**config.mk**
```make
export PLATFORM = ihp-sg13g2
export DESIGN_NAME = cic_dec_ctrl_flat
export DESIGN_NICKNAME = d
export VERILOG_FILES = /design/src/rtl/cic_dec_ctrl_pkg.sv /design/src/rtl/cic_dec_ctrl_if.sv /design/src/rtl/cic_out_fifo.sv /design/src/rtl/cic_dec_ctrl.sv /design/src/flat_wrapper.sv
export SDC_FILE = /design/constraint.sdc
export NUM_CORES = 1
export LEC_CHECK = 0
export BUFFER_PORTS_ARGS = -buffer_cell sg13g2_buf_2
export CAP_MARGIN = 10
export CORE_AREA = 20 20 187 190
export CTS_CLUSTER_DIAMETER = 100
export DETAILED_ROUTE_END_ITERATION = 10
export DIE_AREA = 0 0 207 210
export HOLD_SLACK_MARGIN = 0.03
export PLACE_DENSITY_LB_ADDON = 0.2
export SYNTH_ARGS = -nofsm -noshare
export SYNTH_HDL_FRONTEND = slang
export SYNTH_SLANG_ARGS = --single-unit
export TNS_END_PERCENT = 1
```
**constraint.sdc**
```tcl
create_clock -name clk -period 2.4 [get_ports clk]
set_input_delay 0.48 -clock clk [delete_from_list [all_inputs] [get_ports clk]]
set_output_delay 0.48 -clock clk [all_outputs]
set_load 0.03 [all_outputs]
```
**src/rtl/cic_dec_ctrl_pkg.sv**
```systemverilog
`timescale 1ns/1ps
`default_nettype none
// ============================================================================
// Module : cic_dec_ctrl_pkg
// Purpose: Shared state encoding and default widths for the CIC decimator
//          sequencer (cic_dec_ctrl) and its interface.
// Ports  : none (package)
// Rev    : 1.0  initial release
// ============================================================================
package cic_dec_ctrl_pkg;

  // Sequencer states, 2-bit encoding
  typedef enum logic [1:0] {
    ST_CLEAR    = 2'd0,
    ST_WAIT_RFD = 2'd1,
    ST_FLUSH    = 2'd2,
    ST_RUN      = 2'd3
  } state_t;

  localparam int DW_DEFAULT    = 18;
  localparam int CNT_W_DEFAULT = 16;

endpackage : cic_dec_ctrl_pkg
`default_nettype wire

```
**src/rtl/cic_dec_ctrl_if.sv**
```systemverilog
`timescale 1ns/1ps
`default_nettype none
// ============================================================================
// Module : cic_dec_ctrl_if
// Purpose: Bundles the sample input, CIC core handshake, downstream output
//          and status signals of cic_dec_ctrl.
// Ports  : master modport = controller side, slave modport = environment
//          (ADC, CIC core, downstream consumer).
// Rev    : 1.0  initial release
// ============================================================================
interface cic_dec_ctrl_if
  import cic_dec_ctrl_pkg::*;
#(
  parameter int DW    = DW_DEFAULT,
  parameter int CNT_W = CNT_W_DEFAULT
) ();

  logic             restart;
  logic             in_valid;
  logic [DW-1:0]    in_data;
  logic             cic_sclr;
  logic [DW-1:0]    cic_din;
  logic             cic_nd;
  logic             cic_rfd;
  logic             cic_rdy;
  logic [DW-1:0]    cic_dout;
  logic             out_valid;
  logic [DW-1:0]    out_data;
  logic             out_ready;
  logic             running;
  logic [CNT_W-1:0] in_drop_cnt;
  logic [CNT_W-1:0] out_drop_cnt;

  modport master (
    input  restart, in_valid, in_data, cic_rfd, cic_rdy, cic_dout, out_ready,
    output cic_sclr, cic_din, cic_nd, out_valid, out_data, running,
           in_drop_cnt, out_drop_cnt
  );

  modport slave (
    output restart, in_valid, in_data, cic_rfd, cic_rdy, cic_dout, out_ready,
    input  cic_sclr, cic_din, cic_nd, out_valid, out_data, running,
           in_drop_cnt, out_drop_cnt
  );

endinterface : cic_dec_ctrl_if
`default_nettype wire

```
**src/rtl/cic_out_fifo.sv**
```systemverilog
`timescale 1ns/1ps
`default_nettype none
// ============================================================================
// Module : cic_out_fifo
// Purpose: 2-entry first-word-fall-through register FIFO for decimated
//          outputs. Head is always presented on out_data.
// Ports  : clk, sclr (async reset), flush (sync empty), push/push_data,
//          pop, out_valid/out_data (head), full.
// Rev    : 1.0  initial release
// ============================================================================
module cic_out_fifo #(
  parameter int DW = 18
) (
  input  wire logic          clk,
  input  wire logic          sclr,
  input  wire logic          flush,
  input  wire logic          push,
  input  wire logic [DW-1:0] push_data,
  input  wire logic          pop,
  output logic               out_valid,
  output logic [DW-1:0]      out_data,
  output logic               full
);

  logic [1:0]    count_q, count_d;
  logic [DW-1:0] head_q, head_d;
  logic [DW-1:0] tail_q, tail_d;
  logic          w_pop;
  logic          w_push;

  always_comb begin
    count_d = count_q;
    head_d  = head_q;
    tail_d  = tail_q;
    w_pop   = pop && (count_q != 2'd0);
    // A push into a full FIFO is only legal when the head leaves this cycle
    w_push  = push && ((count_q != 2'd2) || w_pop);
    if (flush) begin
      count_d = 2'd0;
    end else begin
      case (count_q)
        2'd0: begin
          if (w_push) begin
            head_d  = push_data;
            count_d = 2'd1;
          end
        end
        2'd1: begin
          if (w_push && w_pop) begin
            head_d = push_data;
          end else if (w_push) begin
            tail_d  = push_data;
            count_d = 2'd2;
          end else if (w_pop) begin
            count_d = 2'd0;
          end
        end
        default: begin
          if (w_pop) begin
            head_d = tail_q;
            if (w_push) tail_d = push_data;
            else        count_d = 2'd1;
          end
        end
      endcase
    end
  end

  always_ff @(posedge clk or posedge sclr) begin
    if (sclr) begin
      count_q <= 2'd0;
      head_q  <= '0;
      tail_q  <= '0;
    end else begin
      count_q <= count_d;
      head_q  <= head_d;
      tail_q  <= tail_d;
    end
  end

  assign out_valid = (count_q != 2'd0);
  assign out_data  = head_q;
  assign full      = (count_q == 2'd2);

endmodule : cic_out_fifo
`default_nettype wire

```
**src/rtl/cic_dec_ctrl.sv**
```systemverilog
`timescale 1ns/1ps
`default_nettype none
// ============================================================================
// Module : cic_dec_ctrl
// Purpose: Sequencer for a CIC decimator core. Clears the core, gates ADC
//          samples into it against rfd, discards the settling outputs after
//          a clear, buffers decimated outputs in a 2-entry FIFO and counts
//          input/output overruns with saturating counters.
// Ports  : clk, sclr (async active-high reset), bus (cic_dec_ctrl_if.master:
//          restart, ADC input, CIC core handshake, downstream output,
//          running and drop counters).
// Rev    : 1.0  initial release
// ============================================================================
module cic_dec_ctrl
  import cic_dec_ctrl_pkg::*;
#(
  parameter int DW          = DW_DEFAULT,
  parameter int SCLR_CYCLES = 4,
  parameter int FLUSH_OUTS  = 3,
  parameter int CNT_W       = CNT_W_DEFAULT
) (
  input  wire logic      clk,
  input  wire logic      sclr,
  cic_dec_ctrl_if.master bus
);

  localparam int SCW = $clog2(SCLR_CYCLES + 1);
  localparam int FLW = (FLUSH_OUTS > 0) ? $clog2(FLUSH_OUTS + 1) : 1;
  localparam logic [SCW-1:0] SCLR_LOAD  = SCW'(SCLR_CYCLES);
  localparam logic [FLW-1:0] FLUSH_LOAD = FLW'(FLUSH_OUTS);

  state_t           state_q, state_d;
  logic [SCW-1:0]   sclr_cnt_q, sclr_cnt_d;
  logic [FLW-1:0]   flush_cnt_q, flush_cnt_d;
  logic             cic_sclr_q, cic_sclr_d;
  logic [DW-1:0]    cic_din_q, cic_din_d;
  logic             cic_nd_q, cic_nd_d;
  logic             running_q, running_d;
  logic [CNT_W-1:0] in_drop_q, in_drop_d;
  logic [CNT_W-1:0] out_drop_q, out_drop_d;

  logic w_active;
  logic w_push;
  logic w_fifo_flush;
  logic w_full;
  logic w_out_valid;
  logic w_pop;

  assign w_pop = w_out_valid && bus.out_ready;

  always_comb begin
    state_d      = state_q;
    sclr_cnt_d   = sclr_cnt_q;
    flush_cnt_d  = flush_cnt_q;
    cic_din_d    = cic_din_q;
    cic_nd_d     = 1'b0;
    in_drop_d    = in_drop_q;
    out_drop_d   = out_drop_q;
    w_push       = 1'b0;
    w_fifo_flush = 1'b0;
    w_active     = (state_q == ST_FLUSH) || (state_q == ST_RUN);

    if (bus.restart) begin
      // Restart overrides every other event this cycle; counters keep values
      state_d      = ST_CLEAR;
      sclr_cnt_d   = SCLR_LOAD;
      cic_din_d    = '0;
      w_fifo_flush = 1'b1;
    end else begin
      // Input gating: samples only reach the core once it is out of clear
      if (w_active) begin
        if (bus.in_valid && bus.cic_rfd) begin
          cic_din_d = bus.in_data;
          cic_nd_d  = 1'b1;
        end else if (bus.in_valid && (in_drop_q != '1)) begin
          in_drop_d = in_drop_q + CNT_W'(1);
        end
      end else begin
        cic_din_d = '0;
      end

      // Output capture: only RUN outputs are kept; settling outputs are dropped
      if ((state_q == ST_RUN) && bus.cic_rdy) begin
        if (!w_full || w_pop) begin
          w_push = 1'b1;
        end else if (out_drop_q != '1) begin
          out_drop_d = out_drop_q + CNT_W'(1);
        end
      end

      case (state_q)
        ST_CLEAR: begin
          if (sclr_cnt_q <= SCW'(1)) state_d = ST_WAIT_RFD;
          else                       sclr_cnt_d = sclr_cnt_q - SCW'(1);
        end
        ST_WAIT_RFD: begin
          if (bus.cic_rfd) begin
            if (FLUSH_OUTS == 0) begin
              state_d = ST_RUN;
            end else begin
              state_d     = ST_FLUSH;
              flush_cnt_d = FLUSH_LOAD;
            end
          end
        end
        ST_FLUSH: begin
          if (bus.cic_rdy) begin
            if (flush_cnt_q <= FLW'(1)) state_d = ST_RUN;
            else                        flush_cnt_d = flush_cnt_q - FLW'(1);
          end
        end
        default: ;
      endcase
    end

    // Status outputs are registered copies of the next state
    cic_sclr_d = (state_d == ST_CLEAR);
    running_d  = (state_d == ST_RUN);
  end

  always_ff @(posedge clk or posedge sclr) begin
    if (sclr) begin
      state_q     <= ST_CLEAR;
      sclr_cnt_q  <= SCLR_LOAD;
      flush_cnt_q <= '0;
      cic_sclr_q  <= 1'b1;
      cic_din_q   <= '0;
      cic_nd_q    <= 1'b0;
      running_q   <= 1'b0;
      in_drop_q   <= '0;
      out_drop_q  <= '0;
    end else begin
      state_q     <= state_d;
      sclr_cnt_q  <= sclr_cnt_d;
      flush_cnt_q <= flush_cnt_d;
      cic_sclr_q  <= cic_sclr_d;
      cic_din_q   <= cic_din_d;
      cic_nd_q    <= cic_nd_d;
      running_q   <= running_d;
      in_drop_q   <= in_drop_d;
      out_drop_q  <= out_drop_d;
    end
  end

  cic_out_fifo #(
    .DW (DW)
  ) u_out_fifo (
    .clk       (clk),
    .sclr      (sclr),
    .flush     (w_fifo_flush),
    .push      (w_push),
    .push_data (bus.cic_dout),
    .pop       (bus.out_ready),
    .out_valid (w_out_valid),
    .out_data  (bus.out_data),
    .full      (w_full)
  );

  assign bus.out_valid    = w_out_valid;
  assign bus.cic_sclr     = cic_sclr_q;
  assign bus.cic_din      = cic_din_q;
  assign bus.cic_nd       = cic_nd_q;
  assign bus.running      = running_q;
  assign bus.in_drop_cnt  = in_drop_q;
  assign bus.out_drop_cnt = out_drop_q;

endmodule : cic_dec_ctrl
`default_nettype wire

```
**src/flat_wrapper.sv**
```systemverilog
// flat-port wrapper written by rule: the top's interface ports become plain ports
module cic_dec_ctrl_flat import cic_dec_ctrl_pkg::*;
#(
  parameter int DW          = DW_DEFAULT,
  parameter int SCLR_CYCLES = 4,
  parameter int FLUSH_OUTS  = 3,
  parameter int CNT_W       = CNT_W_DEFAULT
)
  (clk, sclr, bus_restart, bus_in_valid, bus_in_data, bus_cic_rfd, bus_cic_rdy, bus_cic_dout, bus_out_ready, bus_cic_sclr, bus_cic_din, bus_cic_nd, bus_out_valid, bus_out_data, bus_running, bus_in_drop_cnt, bus_out_drop_cnt);
  cic_dec_ctrl_if #(.DW(DW), .CNT_W(CNT_W)) bus_i ();
  input  wire logic clk;
  input  wire logic sclr;
  input wire logic [$bits(bus_i.restart)-1:0] bus_restart;
  input wire logic [$bits(bus_i.in_valid)-1:0] bus_in_valid;
  input wire logic [$bits(bus_i.in_data)-1:0] bus_in_data;
  input wire logic [$bits(bus_i.cic_rfd)-1:0] bus_cic_rfd;
  input wire logic [$bits(bus_i.cic_rdy)-1:0] bus_cic_rdy;
  input wire logic [$bits(bus_i.cic_dout)-1:0] bus_cic_dout;
  input wire logic [$bits(bus_i.out_ready)-1:0] bus_out_ready;
  output wire logic [$bits(bus_i.cic_sclr)-1:0] bus_cic_sclr;
  output wire logic [$bits(bus_i.cic_din)-1:0] bus_cic_din;
  output wire logic [$bits(bus_i.cic_nd)-1:0] bus_cic_nd;
  output wire logic [$bits(bus_i.out_valid)-1:0] bus_out_valid;
  output wire logic [$bits(bus_i.out_data)-1:0] bus_out_data;
  output wire logic [$bits(bus_i.running)-1:0] bus_running;
  output wire logic [$bits(bus_i.in_drop_cnt)-1:0] bus_in_drop_cnt;
  output wire logic [$bits(bus_i.out_drop_cnt)-1:0] bus_out_drop_cnt;
  assign bus_i.restart = bus_restart;
  assign bus_i.in_valid = bus_in_valid;
  assign bus_i.in_data = bus_in_data;
  assign bus_i.cic_rfd = bus_cic_rfd;
  assign bus_i.cic_rdy = bus_cic_rdy;
  assign bus_i.cic_dout = bus_cic_dout;
  assign bus_i.out_ready = bus_out_ready;
  assign bus_cic_sclr = bus_i.cic_sclr;
  assign bus_cic_din = bus_i.cic_din;
  assign bus_cic_nd = bus_i.cic_nd;
  assign bus_out_valid = bus_i.out_valid;
  assign bus_out_data = bus_i.out_data;
  assign bus_running = bus_i.running;
  assign bus_in_drop_cnt = bus_i.in_drop_cnt;
  assign bus_out_drop_cnt = bus_i.out_drop_cnt;
  cic_dec_ctrl #(.DW(DW), .SCLR_CYCLES(SCLR_CYCLES), .FLUSH_OUTS(FLUSH_OUTS), .CNT_W(CNT_W)) u_core (.clk(clk), .sclr(sclr), .bus(bus_i));
endmodule
```
After elaboration in Yosys (flattened, before gate mapping)

Index checks and enable logic that the tools add are counted.

Input bits: 43
Output and inout bits: 72
Register bits after elaboration: 98
Logic and storage cells: 109

Magnitude comparators: 2
$add $sub $neg: 4
Mux-type cells: 39
Bitwise logic cells: 5
Equality and inequality tests: 21
Reductions and logical operators: 26

Operator list:

| operator                                                              | number |
|---|---|
| 18-bit 2-to-1 mux                                                     | 9 |
| 18-bit case mux with 2 select lines                                   | 2 |
| 16-bit by 1-bit adder with 16-bit output, second input constant       | 2 |
| 16-bit != test, second input constant                                 | 2 |
| 2-bit 2-to-1 mux                                                      | 15 |
| 2-bit != test, second input constant                                  | 8 |
| 4-bit AND reduction                                                   | 4 |
| 5-bit AND reduction                                                   | 2 |
| 3-bit 2-to-1 mux                                                      | 3 |
| 3-bit != test, second input constant                                  | 3 |
| 2-bit == test, second input constant                                  | 4 |
| 2-bit case mux with 2 select lines                                    | 2 |
| 2-bit nonzero test                                                    | 4 |
| 1-bit 2-to-1 mux                                                      | 7 |
| 1-bit logical AND                                                     | 6 |
| 2-bit logical NOT                                                     | 3 |
| 2-bit case mux with 3 select lines                                    | 1 |
| 1-bit NOT                                                             | 5 |
| 2-bit by 1-bit == test with 1-bit output, second input constant       | 2 |
| 4-bit by 2-bit != test with 1-bit output, second input constant       | 1 |
| 4-bit != test, second input constant                                  | 1 |
| 4-bit nonzero test                                                    | 1 |
| 3-bit by 1-bit <= comparator with 1-bit output, second input constant | 1 |
| 1-bit logical OR                                                      | 3 |
| other kinds (6)                                                       | 6 |

Depth between registers and ports, before layout

Gate-level depths: netlist of the first run.

Word-level depth: 11
Gate-level depth with buffers: 8
Depth with buffers taken out: 5

By module

A second synthesis of the first run with hierarchy kept.

Cell total of the unflattened synthesis: 444
Area, all modules: 8484.6 um^2

By module, submodules not included:

| module       | instances | area an instance (um^2) | cells each |
|---|---|---|---|
| cic_dec_ctrl | 1         | 4805.6                  | 252 |
| cic_out_fifo | 1         | 3679.0                  | 192 |

Worst setup path after synthesis of the first run

No wires, ideal clock.

Kind: in2reg
Start: input port bus_restart
End: register u_core.out_drop_q[4] (netlist: u_core.bus.out_drop_cnt[4])
Required time: 2.277 ns
Cell stages on the path: 5
Buffers on the path: 0
Arrival: 1.320 ns
Path slack: 0.957 ns
Setup time: 0.123 ns
Cells stage by stage: nand2b_2 > nor4_2 > and4_1 > and2_1 > mux2_1

Word-level cells in the longest chain between the ends: 2

Ends and longest elaborated chain:

| element                       | RTL line            | source |
|---|---|---|
| start, declared               | flat_wrapper.sv:13  | `input wire logic [$bits(bus_i.restart)-1:0] bus_restart;` |
| 1-bit NOT (no line)           | -                   |  |
| 4-bit AND reduction (no line) | -                   |  |
| end signal, assigned          | cic_dec_ctrl.sv:141 | `out_drop_q <= out_drop_d;` |
| end, declared                 | cic_dec_ctrl.sv:40  | `logic [CNT_W-1:0] out_drop_q, out_drop_d;` |

No other way between the ends.
A chain may end at the register's enable or synchronous reset.

Final worst setup path of the first run

Start: input port bus_restart
End: register u_core.out_drop_q[12] (netlist: u_core.bus.out_drop_cnt[12])

Same word-level chain as after synthesis.

==> metrics.md, run 1 <==
| Metric | Value |
|---|---|
| List of most frequent post-synthesis cells | `dfrbpq_1 (98), mux2_1 (65), inv_1 (30)` |
| Worst-Margin Slew | `0.351 ns` |
| Initial Util | `0.288` |
| RSZ-0062 raised after global routing | `false` |
| Status | `finished with violations` |
| Main synth FF type | `dfrbpq_1` |
| Yosys top cell area share | `0.602` |
| Maximum clock rate | `649 MHz` |
| DIE AREA | `43500 µm²` |
| Initial antenna violation count | `0` |
| Setup TNS Final | `0 ns` |
| WS Path Type | `input port to flip-flop` |
| Number of global-route vias before repair | `3490` |
| HP Class | `flip-flop to flip-flop` |
| DRC violation count after routing | `0` |
| Root buf cell | `buf_8` |
| Vias per inst | `5.69` |
| CTS tree | `built` |
| # IOs | `115` |
| Mapped Avg Cell Area | `20.9 µm²` |
| Hold Buf Count CTS | `0` |
| Largest net degree at the start of global routing | `17` |
| Seq/Total Area, Yosys | `0.602` |
| Power per cell area | `432 nW/µm²` |
| Static leakage | `1160 nW` |
| Post-synthesis cell count | `382` |
| Setup violators final | `0` |
| Num rows | `44` |
| RePlAce Congestion | `0.504` |
| RR Startpoint | `u_core.state_q[0]` |
| Ratio of cells with drive above 1 in the final layout | `0.249` |
| Worst setup SP type | `input port` |
| Most common cell in the netlist | `dfrbpq_1` |
| R2r setup slk | `0.94 ns` |
| Max clock buf depth | `2` |
| GRT Total Usage | `0.0491` |
| Metal4 wire length | `45 µm` |
| Max-Cap Viols | `0` |
| Yosys cell types | `29` |
| Synth Register Bits | `98` |
| Number of tapcells | `0` |
| Hold Path Cell Cnt | `1` |
| Post-route clock skew | `0.00216 ns` |
| Worst EP arrival | `1.72 ns` |
| DRT antenna net count | `0` |
| Slew margin rel. | `0.860` |
| Area of the multi-input gates | `2870 µm²` |
| Remaining Overflow, GRT | `0` |
| Core region area | `27700 µm²` |
| Pins over their fanout limit | `1` |
| Num CTS Buffers | `17` |
| Clk Latency, worst-skew pair | `0.30 ns` |
| Drt first pass iters | `4` |
| Post-CTS setup buffers | `0` |
| Resized cells post-CTS | `0` |
| Ys Warns | `1` |
| Drt first-iter violations | `95` |
| Vias | `3114` |
| Placed cells | `516` |
| Final period demand of the worst path | `1.54 ns` |
| Worst R2R Path Depth | `6` |
| DR WL/cell | `28.5 µm` |
| Register Area | `4800 µm²` |
| Violated checks | `fanout limit` |
| CP required | `2.58 ns` |
| Hold Crit Endpoint | `u_core.bus.in_drop_cnt[9]` |
| Fillers | `1786` |
| Die width | `207 µm` |
| Largest fanout on the critical path | `8` |
| Main area contributors after synthesis | `dfrbpq_1 (60%), mux2_1 (15%), a22oi_1 (2.6%), nor2_1 (2.5%), nand2_1 (2.4%)` |
| Diode count | `0` |
| Port-buffer cells | `114` |
| Post-Route WL | `15600 µm` |
| First-pass GRT wire length | `23700 µm` |
| CP Capture Type | `flip-flop` |
| Syn-to-layout area delta | `24.5%` |
| Clock transition at path regs | `0.03 ns` |
| Synthesized area | `7980 µm²` |
| H-tree levels | `4` |
| Clock sink total | `98` |
| Reg-to-reg endpoint | `u_core.bus.out_drop_cnt[12]` |
| Routed wire length on Metal3 | `7160 µm` |
| Final Util | `0.358` |
| Detailed placer's ending HPWL | `12100 µm` |
| WL Metal2 | `8360 µm` |
| Final hold violations | `0` |
| Hold_sp | `u_core.bus.in_drop_cnt[9]` |
| Synthesized Nets | `425` |
| Fin nets | `578` |
| Die Ht | `210 µm` |
| Worst IR Drop VDD | `6530 µV` |
| Non-Filler Instances | `547` |
| Cell taking the most area after synthesis | `dfrbpq_1` |
| Final Slew Violations | `0` |
| Final worst-path cycle share | `0.642` |
-- worst max path at each step --
stage	startpoint	endpoint	slack, ns
final	bus_restart	u_core.bus.out_drop_cnt[12]	0.86
after detailed placement	bus_restart	u_core.u_out_fifo.out_data[9]	0.53
after floorplan	sclr	u_core.bus.cic_din[0]	0.02
after CTS	bus_restart	u_core.u_out_fifo.out_data[14]	0.86
after global placement	bus_restart	u_core.u_out_fifo.out_data[15]	0.56
after global routing	bus_restart	u_core.bus.out_drop_cnt[14]	0.75
-- flip-flops by register name (all words and copies together), names as in the netlist --
name	flops
u_core.bus.cic_din	18
u_core.bus.cic_nd	1
u_core.bus.running	1
u_core.u_out_fifo.tail_q	18
u_core.bus.cic_sclr	1
u_core.sclr_cnt_q	3
u_core.u_out_fifo.count_q	2
u_core.u_out_fifo.out_data	18
u_core.state_q	2
u_core.bus.in_drop_cnt	16
u_core.flush_cnt_q	2
u_core.bus.out_drop_cnt	16
-- layout by cell type, fill, tap and decap left out, drive strengths merged, types with 5 or more instances in the layout --
cell type / instances
xnor2: 7
nor3: 7
inv: 44
mux2: 65
dfrbpq: 98
nand2b: 10
nand3: 9
buf: 164
nand4: 6
nand2: 26
a21oi: 16
a22oi: 19
nor2b: 5
o21ai: 14
nor2: 29
and2: 7
-- layer usage --
layer | global-route usage | part of all wire | up-vias
Metal3 | 0.0809 | 0.46 | 6
Metal2 | 0.119 | 0.54 | 1387
Metal5 | 0 | 0 | -
Metal4 | 0 | 0.0029 | 0
Metal1 | - | - | 1721
-- report_power, final --
part | internal (mW) | switching (mW) | total [mW]
Sequential | 2.37 | 0.0573 | 2.43
Clock | 1.02 | 0.510 | 1.53
Combinational | 0.140 | 0.193 | 0.334
-- critical path, stage by stage --
cell and delay [ns]:
buf_2 0.10, nand2b_2 0.19, nor4_2 0.32, and2_1 0.19, buf_1 0.17, nand4_1 0.16, xnor2_1 0.11
-- logic make-up after synthesis --
| logic type | after synthesis | share of synthesized area |
|---|---|---|
| buffers and inverters | 43 | 0.0389 |
| XOR/XNOR | 10 | 0.0182 |
| AND/OR/NAND/NOR | 116 | 0.132 |
| multiplexers | 65 | 0.148 |
| flip-flops | 98 | 0.602 |
| AO/OA/AOI/OAI | 50 | 0.0615 |
-- area by class of cell --
class	count	share of cell area
timing repair buffer	147	0.128
sequential	98	0.483
clock inverter	14	0.00767
clock buffer	17	0.0755
multi-input combinational	241	0.289
inverter	30	0.0164
-- metrics by stage --
stage / area [µm²] / total power [mW] / setup WS, ns / hold slack (ns)
floorplan: 7980 / 2.66 / 0.0238 / 0.270
global placement: 9100 / 2.79 / 0.558 / 0.281
detailed placement: 9100 / 2.79 / 0.526 / 0.289
CTS: 9930 / 4.34 / 0.858 / 0.297
global route: 9930 / 4.44 / 0.755 / 0.312
finish: 9930 / 4.29 / 0.859 / 0.289
Power figures use the tool's default switching activity.
==> run 2, diff against run 1 <==
clock period = 1.3 ns   (was 2.4 ns; I/O delays follow)
==> run 2 against run 1 <==
The flow still finishes with violations (fanout limit). Non-clock buffer count rose by 34. Combinational power is 110% higher. Sequential power up 83%. First-iteration DRC count is 27% higher. Power is 85% higher. Final cell count up 6.2%. Design area grew 3.5%. Worst hold slack got worse by 0.15 ns. Die area unchanged. Highest routed layer unchanged.
==> metrics.md, run 2 (synthesized netlist as in run 1, its figures left out) <==
| Metric | Value |
|---|---|
| Final Slew Violations | `0` |
| # IOs | `115` |
| Final Util | `0.371` |
| Static leakage | `1150 nW` |
| Vias per inst | `5.69` |
| Total power | `7.94 mW` |
| Die width | `207 µm` |
| Port-buffer cells | `114` |
| First-pass GRT wire length | `24200 µm` |
| Setup TNS Final | `0 ns` |
| Worst setup SP type | `flip-flop` |
| Worst EP arrival | `1.36 ns` |
| Die Ht | `210 µm` |
| Clk Latency, worst-skew pair | `0.30 ns` |
| Clock sink total | `98` |
| Non-Filler Instances | `581` |
| Status | `finished with violations` |
| Largest net degree at the start of global routing | `17` |
| DRT antenna net count | `0` |
| Commonest cells after routing, fill and taps aside | `buf_2 (126), dfrbpq_1 (98), mux2_1 (65)` |
| WS Path Type | `flip-flop to flip-flop` |
| Ratio of cells with drive above 1 in the final layout | `0.274` |
| Setup violators final | `0` |
| Max-Cap Viols | `0` |
| Worst IR Drop VDD | `7370 µV` |
| Fillers | `1766` |
| DRC violation count after routing | `0` |
| Initial antenna violation count | `0` |
| Slew margin rel. | `0.901` |
| Final worst-path cycle share | `0.906` |
| Core region area | `27700 µm²` |
| Placed cells | `550` |
| Post-route clock skew | `0.00482 ns` |
| Power per cell area | `772 nW/µm²` |
| DR WL/cell | `27.3 µm` |
| Critical Path Max Stage Delay | `0.22 ns` |
| Maximum clock rate | `849 MHz` |
| Drt first-iter violations | `121` |
| Final period demand of the worst path | `1.18 ns` |
| Pins over their fanout limit | `1` |
| Worst-Margin Slew | `0.249 ns` |
| Post-CTS setup buffers | `0` |
| RePlAce Congestion | `0.505` |
| CP Capture Type | `flip-flop` |
| Post-Route WL | `15900 µm` |
| Syn-to-layout area delta | `28.8%` |
| Num CTS Buffers | `17` |
| Max clock buf depth | `2` |
| DIE AREA | `43500 µm²` |
| Diode count | `0` |
| Routed wire length on Metal3 | `7200 µm` |
| Number of global-route vias before repair | `3576` |
| WL Metal2 | `8600 µm` |
| Remaining Overflow, GRT | `0` |
| Num rows | `44` |
| Vias | `3305` |
| Initial Util | `0.288` |
| H-tree levels | `4` |
| Final hold violations | `0` |
| Largest fanout on the critical path | `4` |
| Clock transition at path regs | `0.03 ns` |
| HP Class | `input port to flip-flop` |
| Fin nets | `612` |
| CP Cell Sequence | `nand4_1 -> buf_1 -> nor4_2 -> nand3_1 -> mux2_1` |
| Violated checks | `fanout limit` |
| Root buf cell | `buf_8` |
| Detailed placer's ending HPWL | `12700 µm` |
| CP max-delay cell | `nor4_2` |
| Most common cell after layout, fill and taps aside | `buf_2` |
| Drt first pass iters | `4` |
| Metal4 wire length | `73 µm` |
| CTS tree | `built` |
| GRT Total Usage | `0.0499` |
| RSZ-0062 raised after global routing | `false` |
| Number of tapcells | `0` |
| CP required | `1.48 ns` |
-- run 2: report_power, final --
part	total, mW	switching, mW	internal [mW]
clock	2.80	0.925	1.87
combinational	0.687	0.406	0.281
sequential	4.45	0.0757	4.37
total	7.94	1.41	6.53
-- run 2: worst paths after layout --
path,startpoint,slack [ns],endpoint,depth (start not counted)
max,u_core.bus.in_drop_cnt[2],0.12,u_core.bus.in_drop_cnt[14],5
min,bus_in_data[12],0.14,u_core.bus.cic_din[12],3
max reg2reg,u_core.bus.in_drop_cnt[2],0.12,u_core.bus.in_drop_cnt[14],5
min reg2reg,u_core.bus.out_drop_cnt[6],0.29,u_core.bus.out_drop_cnt[6],1
max in group asynchronous,sclr,0.66,u_core.u_out_fifo.tail_q[1],4
min in group asynchronous,sclr,0.20,u_core.u_out_fifo.tail_q[9],2
-- run 2: area by class of cell --
cell class | count | area [µm²] | share of cell area
inverters | 30 | 169 | 0.0164
clock inverters | 14 | 76.2 | 0.00741
flip-flops and latches | 98 | 4800 | 0.467
clock buffers | 17 | 749 | 0.0729
repair buffers | 181 | 1610 | 0.157
multi-input cells | 241 | 2870 | 0.280
-- run 2: worst max-delay path, delay by kind of cell, from the launching register on --
family,cells,cell delay [ns]
buf+inv,1,0.13
simple gates,3,0.56
mux,1,0.16
flops,1,0.21
-- run 2: stage by stage --
| stage | hold slack (ns) | setup slack, ns | area (µm²) |
|---|---|---|---|
| CTS | 0.120 | 0.0550 | 10300 |
| global route | 0.111 | 0.0170 | 10300 |
| floorplan | 0.270 | 0.0203 | 7980 |
| global placement | 0.279 | -0.0428 | 9450 |
| finish | 0.137 | 0.122 | 10300 |
| detailed placement | 0.292 | -0.0632 | 9450 |
-- run 2: per-layer routing --
layer	GRT usage	up-vias	share of wire
Metal1	-	1786	-
Metal2	0.122	1497	0.54
Metal3	0.0815	22	0.45
Metal4	0	0	0.0046
Metal5	0	-	0
-- run 2: timing repair --
action | in CTS | in global routing
setup endpoints to repair | 0 | 18
hold buffers | 0 | 0
endpoints found under the hold margin | 0 | 0
gates resized for setup | 0 | 2
